`config.mk`:
```
export PLATFORM = asap7
export DESIGN_NAME = alu_core
export DESIGN_NICKNAME = d
export VERILOG_FILES = /design/src/rtl/alu_pkg.sv /design/src/rtl/alu_exec.sv /design/src/rtl/alu_core.sv
export SDC_FILE = /design/constraint.sdc
export NUM_CORES = 1
export LEC_CHECK = 0
export BUFFER_PORTS_ARGS = -buffer_cell BUFx3_ASAP7_75t_R
export CORE_MARGIN = 2
export CORE_UTILIZATION = 50
export CORNER = TC
export CTS_CLUSTER_DIAMETER = 50
export CTS_CLUSTER_SIZE = 30
export DETAILED_ROUTE_END_ITERATION = 8
export HOLD_SLACK_MARGIN = 3.0
export PLACE_DENSITY = 0.81
export SYNTH_ARGS = -nofsm -noshare
export SYNTH_HDL_FRONTEND = slang
export SYNTH_SLANG_ARGS = --single-unit
```
`constraint.sdc`:
```
# times in ps, capacitances in fF
create_clock -name clk -period 943 [get_ports clk]
set_clock_uncertainty 15 [all_clocks]
set_input_delay 94.3 -clock clk [delete_from_list [all_inputs] [get_ports clk]]
set_output_delay 94.3 -clock clk [all_outputs]
set_load 2 [all_outputs]
```
`src/rtl/alu_pkg.sv`:
```
// Shared types and helpers for the registered ALU.
// Command encodings, FSM states and operand-requirement lookup.
package alu_pkg;

  localparam int TIMEOUT_DEFAULT = 16;

  localparam logic [1:0] OP_NONE = 2'b00;
  localparam logic [1:0] OP_A    = 2'b01;
  localparam logic [1:0] OP_B    = 2'b10;
  localparam logic [1:0] OP_AB   = 2'b11;

  typedef enum logic [3:0] {
    A_ADD     = 4'd0,
    A_SUB     = 4'd1,
    A_ADD_CIN = 4'd2,
    A_SUB_CIN = 4'd3,
    A_INC_A   = 4'd4,
    A_DEC_A   = 4'd5,
    A_INC_B   = 4'd6,
    A_DEC_B   = 4'd7,
    A_CMP     = 4'd8,
    A_MUL_INC = 4'd9,
    A_MUL_SHL = 4'd10
  } arith_cmd_e;

  typedef enum logic [3:0] {
    L_AND     = 4'd0,
    L_NAND    = 4'd1,
    L_OR      = 4'd2,
    L_NOR     = 4'd3,
    L_XOR     = 4'd4,
    L_XNOR    = 4'd5,
    L_NOT_A   = 4'd6,
    L_NOT_B   = 4'd7,
    L_SHR1_A  = 4'd8,
    L_SHL1_A  = 4'd9,
    L_SHR1_B  = 4'd10,
    L_SHL1_B  = 4'd11,
    L_ROL_A_B = 4'd12,
    L_ROR_A_B = 4'd13
  } logic_cmd_e;

  typedef enum logic [1:0] {
    IDLE = 2'd0,
    WAIT = 2'd1,
    MUL  = 2'd2
  } state_e;

  // Illegal commands need nothing, so any sample completes them with err.
  function automatic logic [1:0] req_ops(
    input logic       mode,
    input logic [3:0] cmd
  );
    logic [1:0] m;
    m = OP_NONE;
    if (mode) begin
      case (cmd)
        A_ADD, A_SUB, A_ADD_CIN, A_SUB_CIN,
        A_CMP, A_MUL_INC, A_MUL_SHL: m = OP_AB;
        A_INC_A, A_DEC_A:            m = OP_A;
        A_INC_B, A_DEC_B:            m = OP_B;
        default:                     m = OP_NONE;
      endcase
    end else begin
      case (cmd)
        L_AND, L_NAND, L_OR, L_NOR, L_XOR,
        L_XNOR, L_ROL_A_B, L_ROR_A_B:  m = OP_AB;
        L_NOT_A, L_SHR1_A, L_SHL1_A:   m = OP_A;
        L_NOT_B, L_SHR1_B, L_SHL1_B:   m = OP_B;
        default:                       m = OP_NONE;
      endcase
    end
    return m;
  endfunction

  function automatic logic is_mul(
    input logic       mode,
    input logic [3:0] cmd
  );
    return mode && (cmd == A_MUL_INC || cmd == A_MUL_SHL);
  endfunction

endpackage

```
`src/rtl/alu_exec.sv`:
```
// Combinational ALU datapath: result and flags for one command.
// Operands, cmd, mode and cin are already selected by alu_core.
module alu_exec
  import alu_pkg::*;
#(
  parameter int WIDTH = 8
) (
  input  logic               mode,
  input  logic               cin,
  input  logic [3:0]         cmd,
  input  logic [WIDTH-1:0]   a,
  input  logic [WIDTH-1:0]   b,
  output logic [2*WIDTH-1:0] res,
  output logic               err,
  output logic               oflow,
  output logic               cout,
  output logic               g,
  output logic               l,
  output logic               e
);

  localparam logic [WIDTH:0] ONE1 =
    {{WIDTH{1'b0}}, 1'b1};
  localparam logic [2*WIDTH-1:0] ONE2 =
    {{(2*WIDTH-1){1'b0}}, 1'b1};

  logic [WIDTH:0]       ax, bx, cx, sum;
  logic [2*WIDTH-1:0]   aw, bw;
  logic [WIDTH-1:0]     lo;
  logic [2:0]           sh;
  logic                 add_op, sub_op;

  always_comb begin
    res    = '0;
    err    = 1'b0;
    oflow  = 1'b0;
    cout   = 1'b0;
    g      = 1'b0;
    l      = 1'b0;
    e      = 1'b0;
    sum    = '0;
    lo     = '0;
    add_op = 1'b0;
    sub_op = 1'b0;
    sh     = b[2:0];
    ax     = {1'b0, a};
    bx     = {1'b0, b};
    cx     = {{WIDTH{1'b0}}, cin};
    aw     = {{WIDTH{1'b0}}, a};
    bw     = {{WIDTH{1'b0}}, b};
    if (mode) begin
      case (cmd)
        A_ADD:     begin sum = ax + bx;      add_op = 1'b1; end
        A_ADD_CIN: begin sum = ax + bx + cx; add_op = 1'b1; end
        A_SUB:     begin sum = ax - bx;      sub_op = 1'b1; end
        A_SUB_CIN: begin sum = ax - bx - cx; sub_op = 1'b1; end
        A_INC_A:   begin sum = ax + ONE1;    add_op = 1'b1; end
        A_DEC_A:   begin sum = ax - ONE1;    sub_op = 1'b1; end
        A_INC_B:   begin sum = bx + ONE1;    add_op = 1'b1; end
        A_DEC_B:   begin sum = bx - ONE1;    sub_op = 1'b1; end
        A_CMP: begin
          g = (a > b);
          l = (a < b);
          e = (a == b);
        end
        A_MUL_INC: res = (aw + ONE2) * (bw + ONE2);
        A_MUL_SHL: res = (aw << 1) * bw;
        default:   err = 1'b1;
      endcase
      // The extra bit of a difference is set exactly when it borrowed.
      if (add_op) begin
        res  = {{(WIDTH-1){1'b0}}, sum};
        cout = sum[WIDTH];
      end
      if (sub_op) begin
        res   = {{WIDTH{1'b0}}, sum[WIDTH-1:0]};
        oflow = sum[WIDTH];
      end
    end else begin
      case (cmd)
        L_AND:    lo = a & b;
        L_NAND:   lo = ~(a & b);
        L_OR:     lo = a | b;
        L_NOR:    lo = ~(a | b);
        L_XOR:    lo = a ^ b;
        L_XNOR:   lo = ~(a ^ b);
        L_NOT_A:  lo = ~a;
        L_NOT_B:  lo = ~b;
        L_SHR1_A: lo = a >> 1;
        L_SHL1_A: lo = a << 1;
        L_SHR1_B: lo = b >> 1;
        L_SHL1_B: lo = b << 1;
        L_ROL_A_B: begin
          lo  = (a << sh) | (a >> (WIDTH - int'(sh)));
          err = |b[WIDTH-1:4];
        end
        L_ROR_A_B: begin
          lo  = (a >> sh) | (a << (WIDTH - int'(sh)));
          err = |b[WIDTH-1:4];
        end
        default:  err = 1'b1;
      endcase
      res = {{WIDTH{1'b0}}, lo};
    end
  end

endmodule

```
`src/rtl/alu_core.sv`:
```
// Registered ALU: operand-gathering FSM, wait timer, multiply stage.
// Outputs only move on a completion event and hold otherwise.
module alu_core
  import alu_pkg::*;
#(
  parameter int WIDTH     = 8,
  parameter int CMD_WIDTH = 4,
  parameter int TIMEOUT   = TIMEOUT_DEFAULT
) (
  input  logic                 clk,
  input  logic                 rst,
  input  logic                 ce,
  input  logic                 mode,
  input  logic                 cin,
  input  logic [CMD_WIDTH-1:0] cmd,
  input  logic [1:0]           inp_valid,
  input  logic [WIDTH-1:0]     opa,
  input  logic [WIDTH-1:0]     opb,
  output logic [2*WIDTH-1:0]   res,
  output logic                 err,
  output logic                 oflow,
  output logic                 cout,
  output logic                 g,
  output logic                 l,
  output logic                 e
);

  localparam int CW = $clog2(TIMEOUT + 1);
  localparam logic [CW-1:0] TMO = CW'(TIMEOUT);

  state_e               state_q, state_d;
  logic [CW-1:0]        cnt_q, cnt_d;
  logic [WIDTH-1:0]     a_q, a_d, b_q, b_d;
  logic [CMD_WIDTH-1:0] cmd_q, cmd_d;
  logic                 mode_q, mode_d;
  logic                 cin_q, cin_d;
  logic [1:0]           have_q, have_d;
  logic [2*WIDTH-1:0]   res_q, res_d;
  logic [5:0]           fl_q, fl_d;

  logic                 x_mode, x_cin;
  logic [CMD_WIDTH-1:0] x_cmd;
  logic [WIDTH-1:0]     x_a, x_b;
  logic [2*WIDTH-1:0]   x_res;
  logic [5:0]           x_fl;
  logic [1:0]           need, miss;
  logic                 do_exec, do_fault, do_mul;

  // In WAIT the latched side wins; MUL always uses its stage copy.
  always_comb begin
    x_mode = mode;
    x_cin  = cin;
    x_cmd  = cmd;
    x_a    = opa;
    x_b    = opb;
    if (state_q != IDLE) begin
      x_mode = mode_q;
      x_cin  = cin_q;
      x_cmd  = cmd_q;
      x_a    = (state_q == MUL || have_q[0]) ? a_q : opa;
      x_b    = (state_q == MUL || have_q[1]) ? b_q : opb;
    end
  end

  alu_exec #(
    .WIDTH (WIDTH)
  ) u_exec (
    .mode  (x_mode),
    .cin   (x_cin),
    .cmd   (x_cmd),
    .a     (x_a),
    .b     (x_b),
    .res   (x_res),
    .err   (x_fl[5]),
    .oflow (x_fl[4]),
    .cout  (x_fl[3]),
    .g     (x_fl[2]),
    .l     (x_fl[1]),
    .e     (x_fl[0])
  );

  always_comb begin
    state_d  = state_q;
    cnt_d    = cnt_q;
    a_d      = a_q;
    b_d      = b_q;
    cmd_d    = cmd_q;
    mode_d   = mode_q;
    cin_d    = cin_q;
    have_d   = have_q;
    res_d    = res_q;
    fl_d     = fl_q;
    do_exec  = 1'b0;
    do_fault = 1'b0;
    do_mul   = 1'b0;
    need     = req_ops(mode, cmd);
    miss     = ~have_q;
    if (ce) begin
      case (state_q)
        IDLE: begin
          if (inp_valid == OP_NONE) begin
            do_fault = 1'b1;
          end else if ((inp_valid & need) == need) begin
            if (is_mul(mode, cmd)) do_mul  = 1'b1;
            else                   do_exec = 1'b1;
          end else if (need == OP_AB) begin
            a_d     = opa;
            b_d     = opb;
            cmd_d   = cmd;
            mode_d  = mode;
            cin_d   = cin;
            have_d  = inp_valid;
            cnt_d   = '0;
            state_d = WAIT;
          end else begin
            do_fault = 1'b1;
          end
        end
        WAIT: begin
          if ((inp_valid & miss) == miss) begin
            if (is_mul(mode_q, cmd_q)) do_mul  = 1'b1;
            else                       do_exec = 1'b1;
          end else if (cnt_q == TMO) begin
            do_fault = 1'b1;
          end else begin
            cnt_d = cnt_q + 1'b1;
          end
        end
        MUL:     do_exec = 1'b1;
        default: state_d = IDLE;
      endcase
    end
    if (do_exec) begin
      res_d   = x_res;
      fl_d    = x_fl;
      state_d = IDLE;
    end
    if (do_fault) begin
      res_d   = '0;
      fl_d    = 6'b100000;
      state_d = IDLE;
    end
    if (do_mul) begin
      a_d     = x_a;
      b_d     = x_b;
      cmd_d   = x_cmd;
      mode_d  = x_mode;
      cin_d   = x_cin;
      state_d = MUL;
    end
  end

  always_ff @(posedge clk) begin
    if (rst) begin
      state_q <= IDLE;
      cnt_q   <= '0;
      a_q     <= '0;
      b_q     <= '0;
      cmd_q   <= '0;
      mode_q  <= 1'b0;
      cin_q   <= 1'b0;
      have_q  <= OP_NONE;
      res_q   <= '0;
      fl_q    <= '0;
    end else begin
      state_q <= state_d;
      cnt_q   <= cnt_d;
      a_q     <= a_d;
      b_q     <= b_d;
      cmd_q   <= cmd_d;
      mode_q  <= mode_d;
      cin_q   <= cin_d;
      have_q  <= have_d;
      res_q   <= res_d;
      fl_q    <= fl_d;
    end
  end

  assign res = res_q;
  assign {err, oflow, cout, g, l, e} = fl_q;

endmodule

```
==> metrics.json, run 1 <==
{
  "required_ps": 983,
  "groute.usage.overall": 0.1023,
  "cp_data_arrival_time_ps": 978,
  "route.vias.total": 13950,
  "worst_skew_pair.late_latency_ps": 67,
  "timing.hold.worst.start": "rst",
  "tightest_slew_ps": 187.6,
  "route.m3.wl_um": 2061,
  "clock_sink_total": 53,
  "ctsHoldBuffers": 0,
  "drt_pre_antenna_iters": 4,
  "r2r-end": "res[15]",
  "ys_types": 49,
  "design_area_um2": 173.1,
  "setup_viol": 0,
  "pwr_density_cell_mw_per_mm2": 4095,
  "tritoncts_clock_tree": "built",
  "slew_headroom": 0.4137,
  "cellLeakagePower_nw": 149.8,
  "m2_length_um": 1309,
  "clock_tree.htree_level_count": 2,
  "syn-cell-area_um2": 159.0,
  "floorplan.initialDensity": 0.5098,
  "report.final.slew_viol_count": 0,
  "viasPerCell": 8.483,
  "ir_drop_uv": 1593,
  "rsz0062_at_grt": "yes",
  "clk_transition_reported_paths_ps": 38,
  "finalCriticalPeriod_ps": 938.6,
  "drt_wl_total_um": 4243,
  "mostFrequentLayoutCell": "BUFx3",
  "async_reset_ff_frac": 0,
  "synthesis.area_per_instance_um2": 0.1115,
  "avgRoutedWirePerCell_um": 2.581,
  "placement_rows": 65,
  "critical_path.max_fanout": 8,
  "via_count_of_the_first_global_routing_pass": 12090,
  "element_type_at_the_critical_path_end": "flip-flop",
  "globalRoute.totalOverflow": 0,
  "clock_tree.root_cell": "BUFx4",
  "share_of_layout_cells_above_drive_strength_1": 0.4339,
  "hold_path_depth": 2,
  "synth_seq_area_share": 0.09723,
  "die_width_um": 21.83,
  "layout_common_cells": "176 x BUFx3, 158 x INVx1, 140 x AO21x1, 132 x AND2x2, 90 x XNOR2x2",
  "dpl.hpwl_um": 3315,
  "synthCells": 1425,
  "worstRegToRegCells": 25,
  "cts.path.max_buffers": 2,
  "floorplan.die_area_um2": 476.5,
  "synthToLayoutAreaGrowth_pct": 8.916,
  "chipHeight_um": 21.83,
  "synth_fp_nets": 1529,
  "ios": 49,
  "reg2reg_slack_ps": 4,
  "maxCapViolCount": 0,
  "path_class": "reg -> reg",
  "fp.coreArea_um2": 311.8,
  "critical_path.endpoint": "res[15]",
  "num_antenna_cells": 0,
  "timing.fmax_mhz": 1065,
  "timing.setup.tns_ps": 0,
  "cts_made_buffers": 5,
  "m4_wirelength_um": 738,
  "worstReg2RegStart": "state_q[0]",
  "finalHoldViolations": 0,
  "critical_path.startpoint_type": "flip-flop",
  "ys_seq_elements": 53,
  "hold_class": "in -> reg",
  "yosys_most_used_dff": "DFFHQNx1",
  "status": "finished clean",
  "pin_count_of_the_biggest_net_entering_global_routing": 37,
  "yosys_warnings": 1,
  "finalWeightedCongestion": 0.6472,
  "initialDrtViolationCount": 519,
  "final_core_util": 0.5552,
  "worstSetupStartpoint": "state_q[0]",
  "placed_cell_area_um2": 169.7,
  "drc_errors": 0,
  "postRouteAntennaNets": 0,
  "net_count_of_the_finished_layout": 1617,
  "portBuffers": 48,
  "finalCritPeriodShare": 0.9953,
  "grt_pass1_wl_um": 6377
}
[stage by stage]
| step | instances | setup slack (ps) | total power [W] | hold slack (ps) |
|---|---|---|---|---|
| after floorplan | 1425 | -67.06 | 0.0005509 | 51.99 |
| after global placement | 1612 | -5.561 | 0.0006410 | 48.86 |
| after detailed placement | 1612 | -29.32 | 0.0006487 | 48.96 |
| after CTS | 1627 | 0.3763 | 0.0006966 | 21.64 |
| after global routing | 1644 | -26.52 | 0.0007335 | 19.92 |
| final | 1644 | 4.392 | 0.0007089 | 21.81 |
[synthesized netlist by cell type (4+ instances only)]
| library cell | count | area, um^2 |
|---|---|---|
| NAND2x1 | 69 | 6.036 |
| AOI211x1 | 5 | 0.8748 |
| AND4x1 | 20 | 2.041 |
| AO32x1 | 29 | 3.383 |
| OA21x2 | 48 | 4.899 |
| AND3x1 | 63 | 5.511 |
| OR5x1 | 5 | 0.5832 |
| FAx1 | 77 | 15.72 |
| OR3x1 | 30 | 2.624 |
| AO21x1 | 143 | 12.51 |
| INVx1 | 161 | 7.042 |
| AOI21x1 | 27 | 3.149 |
| OR2x2 | 33 | 2.887 |
| INVx2 | 4 | 0.2333 |
| OAI22x1 | 4 | 0.5832 |
| BUFx2 | 92 | 6.707 |
| BUFx3 | 10 | 0.8748 |
| NOR2x1 | 65 | 5.686 |
| AO221x1 | 43 | 6.269 |
| AND2x2 | 135 | 11.81 |
| MAJx2 | 36 | 4.724 |
| XOR2x2 | 29 | 4.651 |
| OA211x2 | 53 | 6.182 |
| DFFHQNx1 | 53 | 15.45 |
| XNOR2x2 | 90 | 14.43 |
| AO22x1 | 17 | 2.231 |
| NAND3x1 | 5 | 0.8019 |
| OR4x1 | 21 | 2.143 |
| OAI21x1 | 19 | 2.216 |
[cell families after synthesis]
logic type,count (synthesis),share of synthesized area
and+or+nand+nor,455,0.2612
DFF,53,0.09723
adders and majority gates,113,0.1286
AOI/OAI and AO/OA,412,0.2933
xor gates and xnor gates,122,0.1234
buffers and inverters,270,0.09622
[power breakdown]
group	internal, W	total (W)	switching [W]
Sequential	0.0000701	0.0000720	0.00000195
Combinational	0.000314	0.000597	0.000283
Clock	0.0000122	0.0000403	0.0000280
[metal layers]
layer  track usage  part of all wire  vias to the layer above
M7        0.002585            0.0016                        -
M6       0.0005130            0.0012                        7
M5         0.01674             0.029                       11
M4         0.03926              0.17                      167
M3          0.2105              0.49                     1386
M2          0.2259              0.31                     7438
M1               -                 -                     4937
[sequential cells by signal, indices dropped and copies added (netlist names), 2 cells and up]
register,flops
cmd_q,4
state_q,2
res,16
b_q,8
a_q,8
have_q,2
fl_q,6
cnt_q,5
[worst max-delay path, stage by stage (launching register included)]
cell and delay (ps):
DFFHQNx2 84, NAND2x2 24, OA211x2 32, AOI21x1 18, INVx2 20, BUFx3 31
AND3x1 41, XNOR2x2 53, NAND2x1 24, FAx1 62, FAx1 54, INVx1 22
FAx1 39, INVx1 18, FAx1 80, INVx1 20, AOI221x1 21, OA22x2 37
MAJx2 30, OA221x2 44, OR3x1 29, OA211x2 35, AND4x1 17, AO21x1 19
OA211x2 35, OAI21x1 13
[final cells by class]
class / count / area [um^2]
clock buffer: 5 / 0.5103
clock inverter: 3 / 0.3645
fill: 1600 / 138.7
inverter: 165 / 7.319
multi-input combinational: 1103 / 129.0
sequential: 53 / 15.47
tap: 130 / 3.791
timing repair buffer: 185 / 16.71
[worst min-delay path by stage]
stage	end	slack, ps
2_1_floorplan	cnt_q[3]	52
3_3_place_gp	res[3]	49
3_5_place_dp	res[9]	49
4_1_cts	cmd_q[2]	22
5_1_grt	cmd_q[2]	20
6_report	cmd_q[2]	22
[timing repair]
| item | 4_1_cts | 5_1_grt |
|---|---|---|
| cloned | 0 | 1 |
| pin swaps | 8 | 13 |
| resized for setup | 3 | 5 |
| setup buffers | 7 | 16 |
| endpoints found under the setup margin | 2 | 2 |
Power figures use the tool's default switching activity.
==> run 2, diff against run 1 <==
Settings changed: CELL_PAD_IN_SITES_DETAIL_PLACEMENT set to 0, CELL_PAD_IN_SITES_GLOBAL_PLACEMENT set to 1, CORE_UTILIZATION 50 to 45, PLACE_DENSITY 0.81 to 0.9, SLEW_MARGIN set to 20.
==> run 2 against run 1 <==
  * Count of clock-buffer cells in the layout unchanged
  * Die area increased by 9.0%
  * Fmax decreased by 0.32%
  * Worst setup slack got worse by 3.0 ps
  * Largest power group unchanged
==> metrics.json, run 2 (synthesized netlist as in run 1, its figures left out) <==
{
  "status": "finished clean",
  "timing.fmax": {"value": 1062, "unit": "MHz", "change": "-0.32%"},
  "critPathSlowestCell": "DFFHQNx1",
  "critical_path.startpoint_type": "flip-flop",
  "mostFrequentLayoutCell": "BUFx3",
  "clock_tree.htree_level_count": {"value": 2, "change": "unchanged"},
  "layout_common_cells": "160 x BUFx3, 158 x INVx1, 140 x AO21x1, 131 x AND2x2, 90 x XNOR2x2",
  "clk_transition_reported_paths": {"value": 39, "unit": "ps", "change": "about the same"},
  "tritoncts_clock_tree": "built",
  "drt_pre_antenna_iters": {"value": 4, "change": "unchanged"},
  "tightest_slew": {"value": 183.2, "unit": "ps", "change": "-4.409 ps"},
  "initialDrtViolationCount": {"value": 384, "change": "-26%"},
  "clock_tree.root_cell": "BUFx4",
  "via_count_of_the_first_global_routing_pass": {"value": 12130, "change": "+0.35%"},
  "whs": {"value": 20.52, "unit": "ps", "change": "-1.287 ps"},
  "cts_made_buffers": {"value": 5, "change": "unchanged"},
  "cpPeakStageDelay": {"value": 78, "unit": "ps", "change": "-6 ps"},
  "finalWeightedCongestion": {"value": 0.6562, "change": "+1.4%"},
  "avgRoutedWirePerCell": {"value": 2.621, "unit": "um", "change": "+1.5%"},
  "area_of_the_multi_input_gates": {"value": 128.7, "unit": "um^2", "change": "-0.24%"},
  "maxCapViolCount": {"value": 0, "change": "unchanged"},
  "cellLeakagePower": {"value": 148.1, "unit": "nW", "change": "-1.1%"},
  "fp.coreArea": {"value": 349.1, "unit": "um^2", "change": "+12%"},
  "slew_headroom": {"value": 0.4274, "change": "+0.01378"},
  "viasPerCell": {"value": 8.302, "change": "-2.1%"},
  "num_antenna_cells": {"value": 0, "change": "unchanged"},
  "ios": {"value": 49, "change": "unchanged"},
  "fillers": {"value": 1789, "change": "+12%"},
  "layout.area.seq": {"value": 15.45, "unit": "um^2", "change": "about the same"},
  "placed_cell_area": {"value": 169.3, "unit": "um^2", "change": "-0.24%"},
  "synthToLayoutAreaGrowth_pct": 8.274,
  "floorplan.die_area": {"value": 519.6, "unit": "um^2", "change": "+9.0%"},
  "pwr_density_cell": {"value": 4093, "unit": "mW/mm^2", "change": "about the same"},
  "cp_data_arrival_time": {"value": 981, "unit": "ps", "change": "+3 ps"},
  "drt_wl_total": {"value": 4293, "unit": "um", "change": "+1.2%"},
  "groute.usage.overall": {"value": 0.09761, "change": "-0.004716"},
  "cts.path.max_buffers": {"value": 2, "change": "unchanged"},
  "finalCritPeriodShare": {"value": 0.9986, "change": "+0.003212"},
  "ctsHoldBuffers": {"value": 0, "change": "unchanged"},
  "chipHeight": {"value": 22.79, "unit": "um", "change": "+4.4%"},
  "required": {"value": 982, "unit": "ps", "change": "about the same"},
  "route.vias.total": {"value": 13600, "change": "-2.5%"},
  "finalCriticalPeriod": {"value": 941.6, "unit": "ps", "change": "+3.029 ps"},
  "net_count_of_the_finished_layout": {"value": 1603, "change": "-0.87%"},
  "path_class": "reg -> reg",
  "portBuffers": {"value": 48, "change": "unchanged"},
  "die_width": {"value": 22.79, "unit": "um", "change": "+4.4%"},
  "pin_count_of_the_biggest_net_entering_global_routing": {"value": 35, "change": "-5.4%"},
  "placement_rows": {"value": 69, "change": "+6.2%"},
  "largest_register_ffs": {"value": 16, "change": "unchanged"},
  "path_common_cell": "FAx1",
  "rsz0062_at_grt": "yes",
  "setup_viol": {"value": 0, "change": "unchanged"},
  "postRouteAntennaNets": {"value": 0, "change": "unchanged"},
  "globalRoute.totalOverflow": {"value": 0, "change": "unchanged"},
  "drc_errors": {"value": 0, "change": "unchanged"},
  "hold_path_depth": {"value": 2, "change": "unchanged"},
  "report.final.slew_viol_count": {"value": 0, "change": "unchanged"},
  "clock_sink_total": {"value": 53, "change": "unchanged"},
  "critical_path.max_fanout": {"value": 7, "change": "-1"},
  "floorplan.initialDensity": {"value": 0.4553, "change": "-0.05447"},
  "hold_class": "in -> reg",
  "ir_drop": {"value": 1600, "unit": "uV", "change": "+0.42%"},
  "design_area": {"value": 172.1, "unit": "um^2", "change": "-0.59%"},
  "element_type_at_the_critical_path_end": "flip-flop",
  "grt_pass1_wl": {"value": 6484, "unit": "um", "change": "+1.7%"},
  "worst_skew_pair.late_latency": {"value": 67, "unit": "ps", "change": "about the same"},
  "dpl.hpwl": {"value": 3402, "unit": "um", "change": "+2.6%"},
  "finalHoldViolations": {"value": 0, "change": "unchanged"},
  "share_of_layout_cells_above_drive_strength_1": {"value": 0.4273, "change": "-0.006616"},
  "worstRegToRegCells": {"value": 29, "change": "+16%"}
}
==> run 2: worst paths after layout <==
kind | from | endpoint | slack (ps)
max | state_q[0] | res[15] | 1
min | rst | cmd_q[2] | 21
max reg2reg | state_q[0] | res[15] | 1
min reg2reg | res[9] | res[9] | 48
==> run 2: repair_timing <==
action | in CTS | in global routing
gates resized for setup | 6 | 4
pin swaps | 23 | 26
endpoints found under the hold margin | 0 | 0
setup endpoints to repair | 2 | 3
setup buffers | 12 | 6
==> run 2: power by group <==
group	switching [W]	internal, W	leakage, nW
logic	0.000283	0.000310	135
registers	0.00000196	0.0000700	11.7
clock network	0.0000279	0.0000122	1.08
==> run 2: cell type report <==
class | count | share of cell area
Clock buffer | 5 | 0.002965
Clock inverter | 3 | 0.002118
Multi-Input combinational cell | 1102 | 0.7475
Tap cell | 138 | 0.02338
Timing Repair Buffer | 172 | 0.09149
Sequential cell | 53 | 0.08980
Inverter | 165 | 0.04270
==> run 2: critical path: cells and delay by family, from the launching register on <==
family	cells	cell delay (ps)
flip-flops	1	78
buffers and inverters	6	123
AND/OR/NAND/NOR	5	151
adder cells (fa/ha/maj)	6	245
XOR/XNOR	1	36
AO/OA/AOI/OAI	11	277
==> run 2: routing by layer <==
metal / vias up / wire length (um) / track usage / share of wire
M7: - / 0 / 0 / 0
M6: 0 / 4 / 0 / 0.00093
M5: 5 / 109 / 0.01699 / 0.025
M4: 123 / 673 / 0.03429 / 0.16
M3: 1191 / 2089 / 0.1999 / 0.49
M2: 7369 / 1417 / 0.2208 / 0.33
M1: 4911 / - / - / -
==> run 2: through the flow <==
stage	std cells	util	setup slack (ps)	setup TNS, ps	total power [W]
floorplan	1425	-	-67.06	-146.3	0.0005509
global placement	1612	0.4849	-4.167	-4.167	0.0006396
detailed placement	1612	0.4849	-19.90	-32.45	0.0006463
CTS	1632	0.4912	0.09881	0	0.0006979
global route	1638	0.4930	-21.55	-30.40	0.0007304
finish	1638	0.4930	1.363	0	0.0007044
==> run 3, diff against run 2 <==
Clock period 943 ps to 800 ps, I/O delays scaled along.
==> run 3 against run 2 <==
  * The flow now finishes with violations (negative setup slack)
  * Worst setup slack worse by 150 ps
  * Combinational power increased by 29%
  * Fmax fell by 0.26%
  * Non-clock buffer count grew 143
  * Die area unchanged
  * Cell count is 8.7% higher
  * Final area up 7.3%
  * Core utilization up 3.6 points
  * Largest cell class unchanged
  * Sequential power increased by 17%
==> metrics.json, run 3 (synthesized netlist as in run 1, its figures left out) <==
{
  "largest_register_ffs": {"value": 16, "change": "unchanged"},
  "hold_path_depth": {"value": 2, "change": "unchanged"},
  "avgRoutedWirePerCell": {"value": 2.505, "unit": "um", "change": "-4.4%"},
  "cts.path.max_buffers": {"value": 2, "change": "unchanged"},
  "ctsHoldBuffers": {"value": 0, "change": "unchanged"},
  "via_count_of_the_first_global_routing_pass": {"value": 12900, "change": "+6.3%"},
  "clk_transition_reported_paths": {"value": 36, "unit": "ps", "change": "-4 ps"},
  "timing.hold.worst.start": "rst",
  "fillers": {"value": 1805, "change": "+0.89%"},
  "setup_viol": {"value": 11, "change": "+11"},
  "element_type_at_the_critical_path_end": "flip-flop",
  "violations": "negative setup slack",
  "drt_wl_total": {"value": 4461, "unit": "um", "change": "+3.9%"},
  "maxCapViolCount": {"value": 0, "change": "unchanged"},
  "area_of_the_multi_input_gates": {"value": 128.8, "unit": "um^2", "change": "+0.10%"},
  "critPathBufInv": {"value": 5, "change": "-1"},
  "clock_sink_total": {"value": 53, "change": "unchanged"},
  "globalRoute.totalOverflow": {"value": 0, "change": "unchanged"},
  "critPathSlowestCell": "DFFHQNx1",
  "postRouteAntennaNets": {"value": 0, "change": "unchanged"},
  "layout_common_cells": "302 x BUFx3, 159 x INVx1, 140 x AO21x1, 131 x AND2x2, 90 x XNOR2x2",
  "die_width": {"value": 22.79, "unit": "um", "change": "unchanged"},
  "ir_drop": {"value": 2184, "unit": "uV", "change": "+37%"},
  "drc_errors": {"value": 0, "change": "unchanged"},
  "total_power": {"value": 0.0008962, "unit": "W", "change": "+27%"},
  "placedCellCount": {"value": 1753, "change": "+8.7%"},
  "report.final.slew_viol_count": {"value": 0, "change": "unchanged"},
  "initialDrtViolationCount": {"value": 627, "change": "+63%"},
  "groute.usage.overall": {"value": 0.1031, "change": "+0.005537"},
  "cellLeakagePower": {"value": 167.1, "unit": "nW", "change": "+13%"},
  "synthToLayoutAreaGrowth_pct": 16.22,
  "route.vias.total": {"value": 14220, "change": "+4.6%"},
  "setup_slack": {"value": -144.1, "unit": "ps", "change": "-145.4 ps"},
  "num_antenna_cells": {"value": 0, "change": "unchanged"},
  "cts_made_buffers": {"value": 5, "change": "unchanged"},
  "ios": {"value": 49, "change": "unchanged"},
  "share_of_layout_cells_above_drive_strength_1": {"value": 0.4784, "change": "+0.05106"},
  "tritoncts_clock_tree": "built",
  "hold_class": "in -> reg",
  "rsz0062_at_grt": "yes",
  "timing.fmax": {"value": 1059, "unit": "MHz", "change": "-0.26%"},
  "finalWeightedCongestion": {"value": 0.6396, "change": "-2.5%"},
  "finalCritPeriodShare": {"value": 1.180, "change": "+0.1815"},
  "worstReg2RegStart": "state_q[0]",
  "path_common_cell": "FAx1",
  "critical_path.max_fanout": {"value": 6, "change": "-1"},
  "layout.area.seq": {"value": 15.45, "unit": "um^2", "change": "unchanged"},
  "critical_path.startpoint_type": "flip-flop",
  "pwr_density_cell": {"value": 4851, "unit": "mW/mm^2", "change": "+19%"},
  "portBuffers": {"value": 48, "change": "unchanged"},
  "tightest_slew": {"value": 184.6, "unit": "ps", "change": "+1.391 ps"},
  "chipHeight": {"value": 22.79, "unit": "um", "change": "unchanged"},
  "reg2reg_slack": {"value": -144, "unit": "ps", "change": "-145 ps"},
  "worstRegToRegCells": {"value": 28, "change": "-3.4%"},
  "cpPeakStageDelay": {"value": 74, "unit": "ps", "change": "-4 ps"},
  "floorplan.die_area": {"value": 519.6, "unit": "um^2", "change": "unchanged"},
  "critPathTopFamily": "compound AO/OA/AOI/OAI gates",
  "grt_pass1_wl": {"value": 6837, "unit": "um", "change": "+5.4%"},
  "finalCriticalPeriod": {"value": 944.1, "unit": "ps", "change": "+2.428 ps"},
  "drt_pre_antenna_iters": {"value": 4, "change": "unchanged"},
  "whs": {"value": 6.221, "unit": "ps", "change": "-14.30 ps"},
  "hold_path_end": "cmd_q[2]",
  "required": {"value": 843, "unit": "ps", "change": "-139 ps"},
  "floorplan.initialDensity": {"value": 0.4553, "change": "unchanged"},
  "slew_headroom": {"value": 0.4231, "change": "-0.004347"},
  "placement_rows": {"value": 69, "change": "unchanged"},
  "layout.cells.non_filler": {"value": 1781, "change": "+8.7%"},
  "mostFrequentLayoutCell": "BUFx3",
  "post-place-ws": {"value": -165.6, "unit": "ps", "change": "-145.7 ps"},
  "worst_skew_pair.late_latency": {"value": 69, "unit": "ps", "change": "about the same"},
  "cp_data_arrival_time": {"value": 987, "unit": "ps", "change": "+6 ps"},
  "finalHoldViolations": {"value": 0, "change": "unchanged"},
  "viasPerCell": {"value": 7.983, "change": "-3.8%"},
  "r2r-end": "res[15]",
  "pin_count_of_the_biggest_net_entering_global_routing": {"value": 37, "change": "+5.7%"},
  "net_count_of_the_finished_layout": {"value": 1746, "change": "+8.9%"},
  "clock_tree.root_cell": "BUFx4",
  "clock_tree.htree_level_count": {"value": 2, "change": "unchanged"},
  "fp.coreArea": {"value": 349.1, "unit": "um^2", "change": "unchanged"},
  "path_class": "reg -> reg",
  "dpl.hpwl": {"value": 3580, "unit": "um", "change": "+5.2%"},
  "status": "finished, violations left"
}
-- run 3: cell count changes in the layout (fill, tap and decap cells not counted) --
cell and change:
AND3x1 -1, AND3x2 +1, NAND2x1 -1, NAND2x2 +1, NOR2x1 -1, BUFx3 +142, INVx4 -1, NOR2x2 +1
BUFx4f +1, INVx1 +1
-- run 3: where the power goes --
group	total (W)	switching, W	internal [W]
Combinational	0.000764	0.000347	0.000417
Clock	0.0000480	0.0000336	0.0000144
Sequential	0.0000846	0.00000198	0.0000826
Total	0.000896	0.000382	0.000514
-- run 3: area by class of cell --
| type | instances | area share |
|---|---|---|
| multi-input cells | 1102 | 0.6972 |
| repair buffers | 315 | 0.1531 |
| flip-flops and latches | 53 | 0.08366 |
| inverters | 165 | 0.03954 |
| well taps | 138 | 0.02178 |
| clock buffers | 5 | 0.002762 |
| clock inverters | 3 | 0.001973 |
-- run 3: worst max path at each step --
stage | cells past startpoint | start | endpoint
global placement | 26 | state_q[0] | res[15]
CTS | 28 | state_q[0] | res[15]
finish | 28 | state_q[0] | res[15]
global route | 28 | state_q[0] | res[15]
floorplan | 31 | state_q[0] | res[15]
detailed placement | 28 | state_q[0] | res[15]
-- run 3: layer usage --
metal  wire, um  global-route usage  vias up
M1            -                   -     5198
M7            6            0.001535        -
M4          721             0.03729      135
M6            0                   0        2
M3         2145              0.2067     1292
M2         1445              0.2342     7587
M5          142             0.02079        4
-- run 3: stage by stage --
stage | utilization | TNS, ps | instance area (um^2)
final | 0.5292 | -749.5 | 184.7
after global routing | 0.5292 | -1012 | 184.7
after CTS | 0.5262 | -653.2 | 183.7
after detailed placement | 0.5201 | -933.5 | 181.6
after global placement | 0.5201 | -812.9 | 181.6
after floorplan | - | -1229 | 159.6
-- run 3: timing repair --
action,4_1_cts,5_1_grt
setup endpoints to repair,10,12
setup buffers,11,9
pin swaps,23,14
gates resized for setup,8,11
-- run 3: worst register-to-register path, delay by kind of cell (launching register included) --
kind,cells,stage delay (ps)
buffers and inverters,5,122
adders and majority gates,6,227
AOI/OAI and AO/OA,9,263
DFF,1,73
xor gates and xnor gates,3,115
and+or+nand+nor,5,119
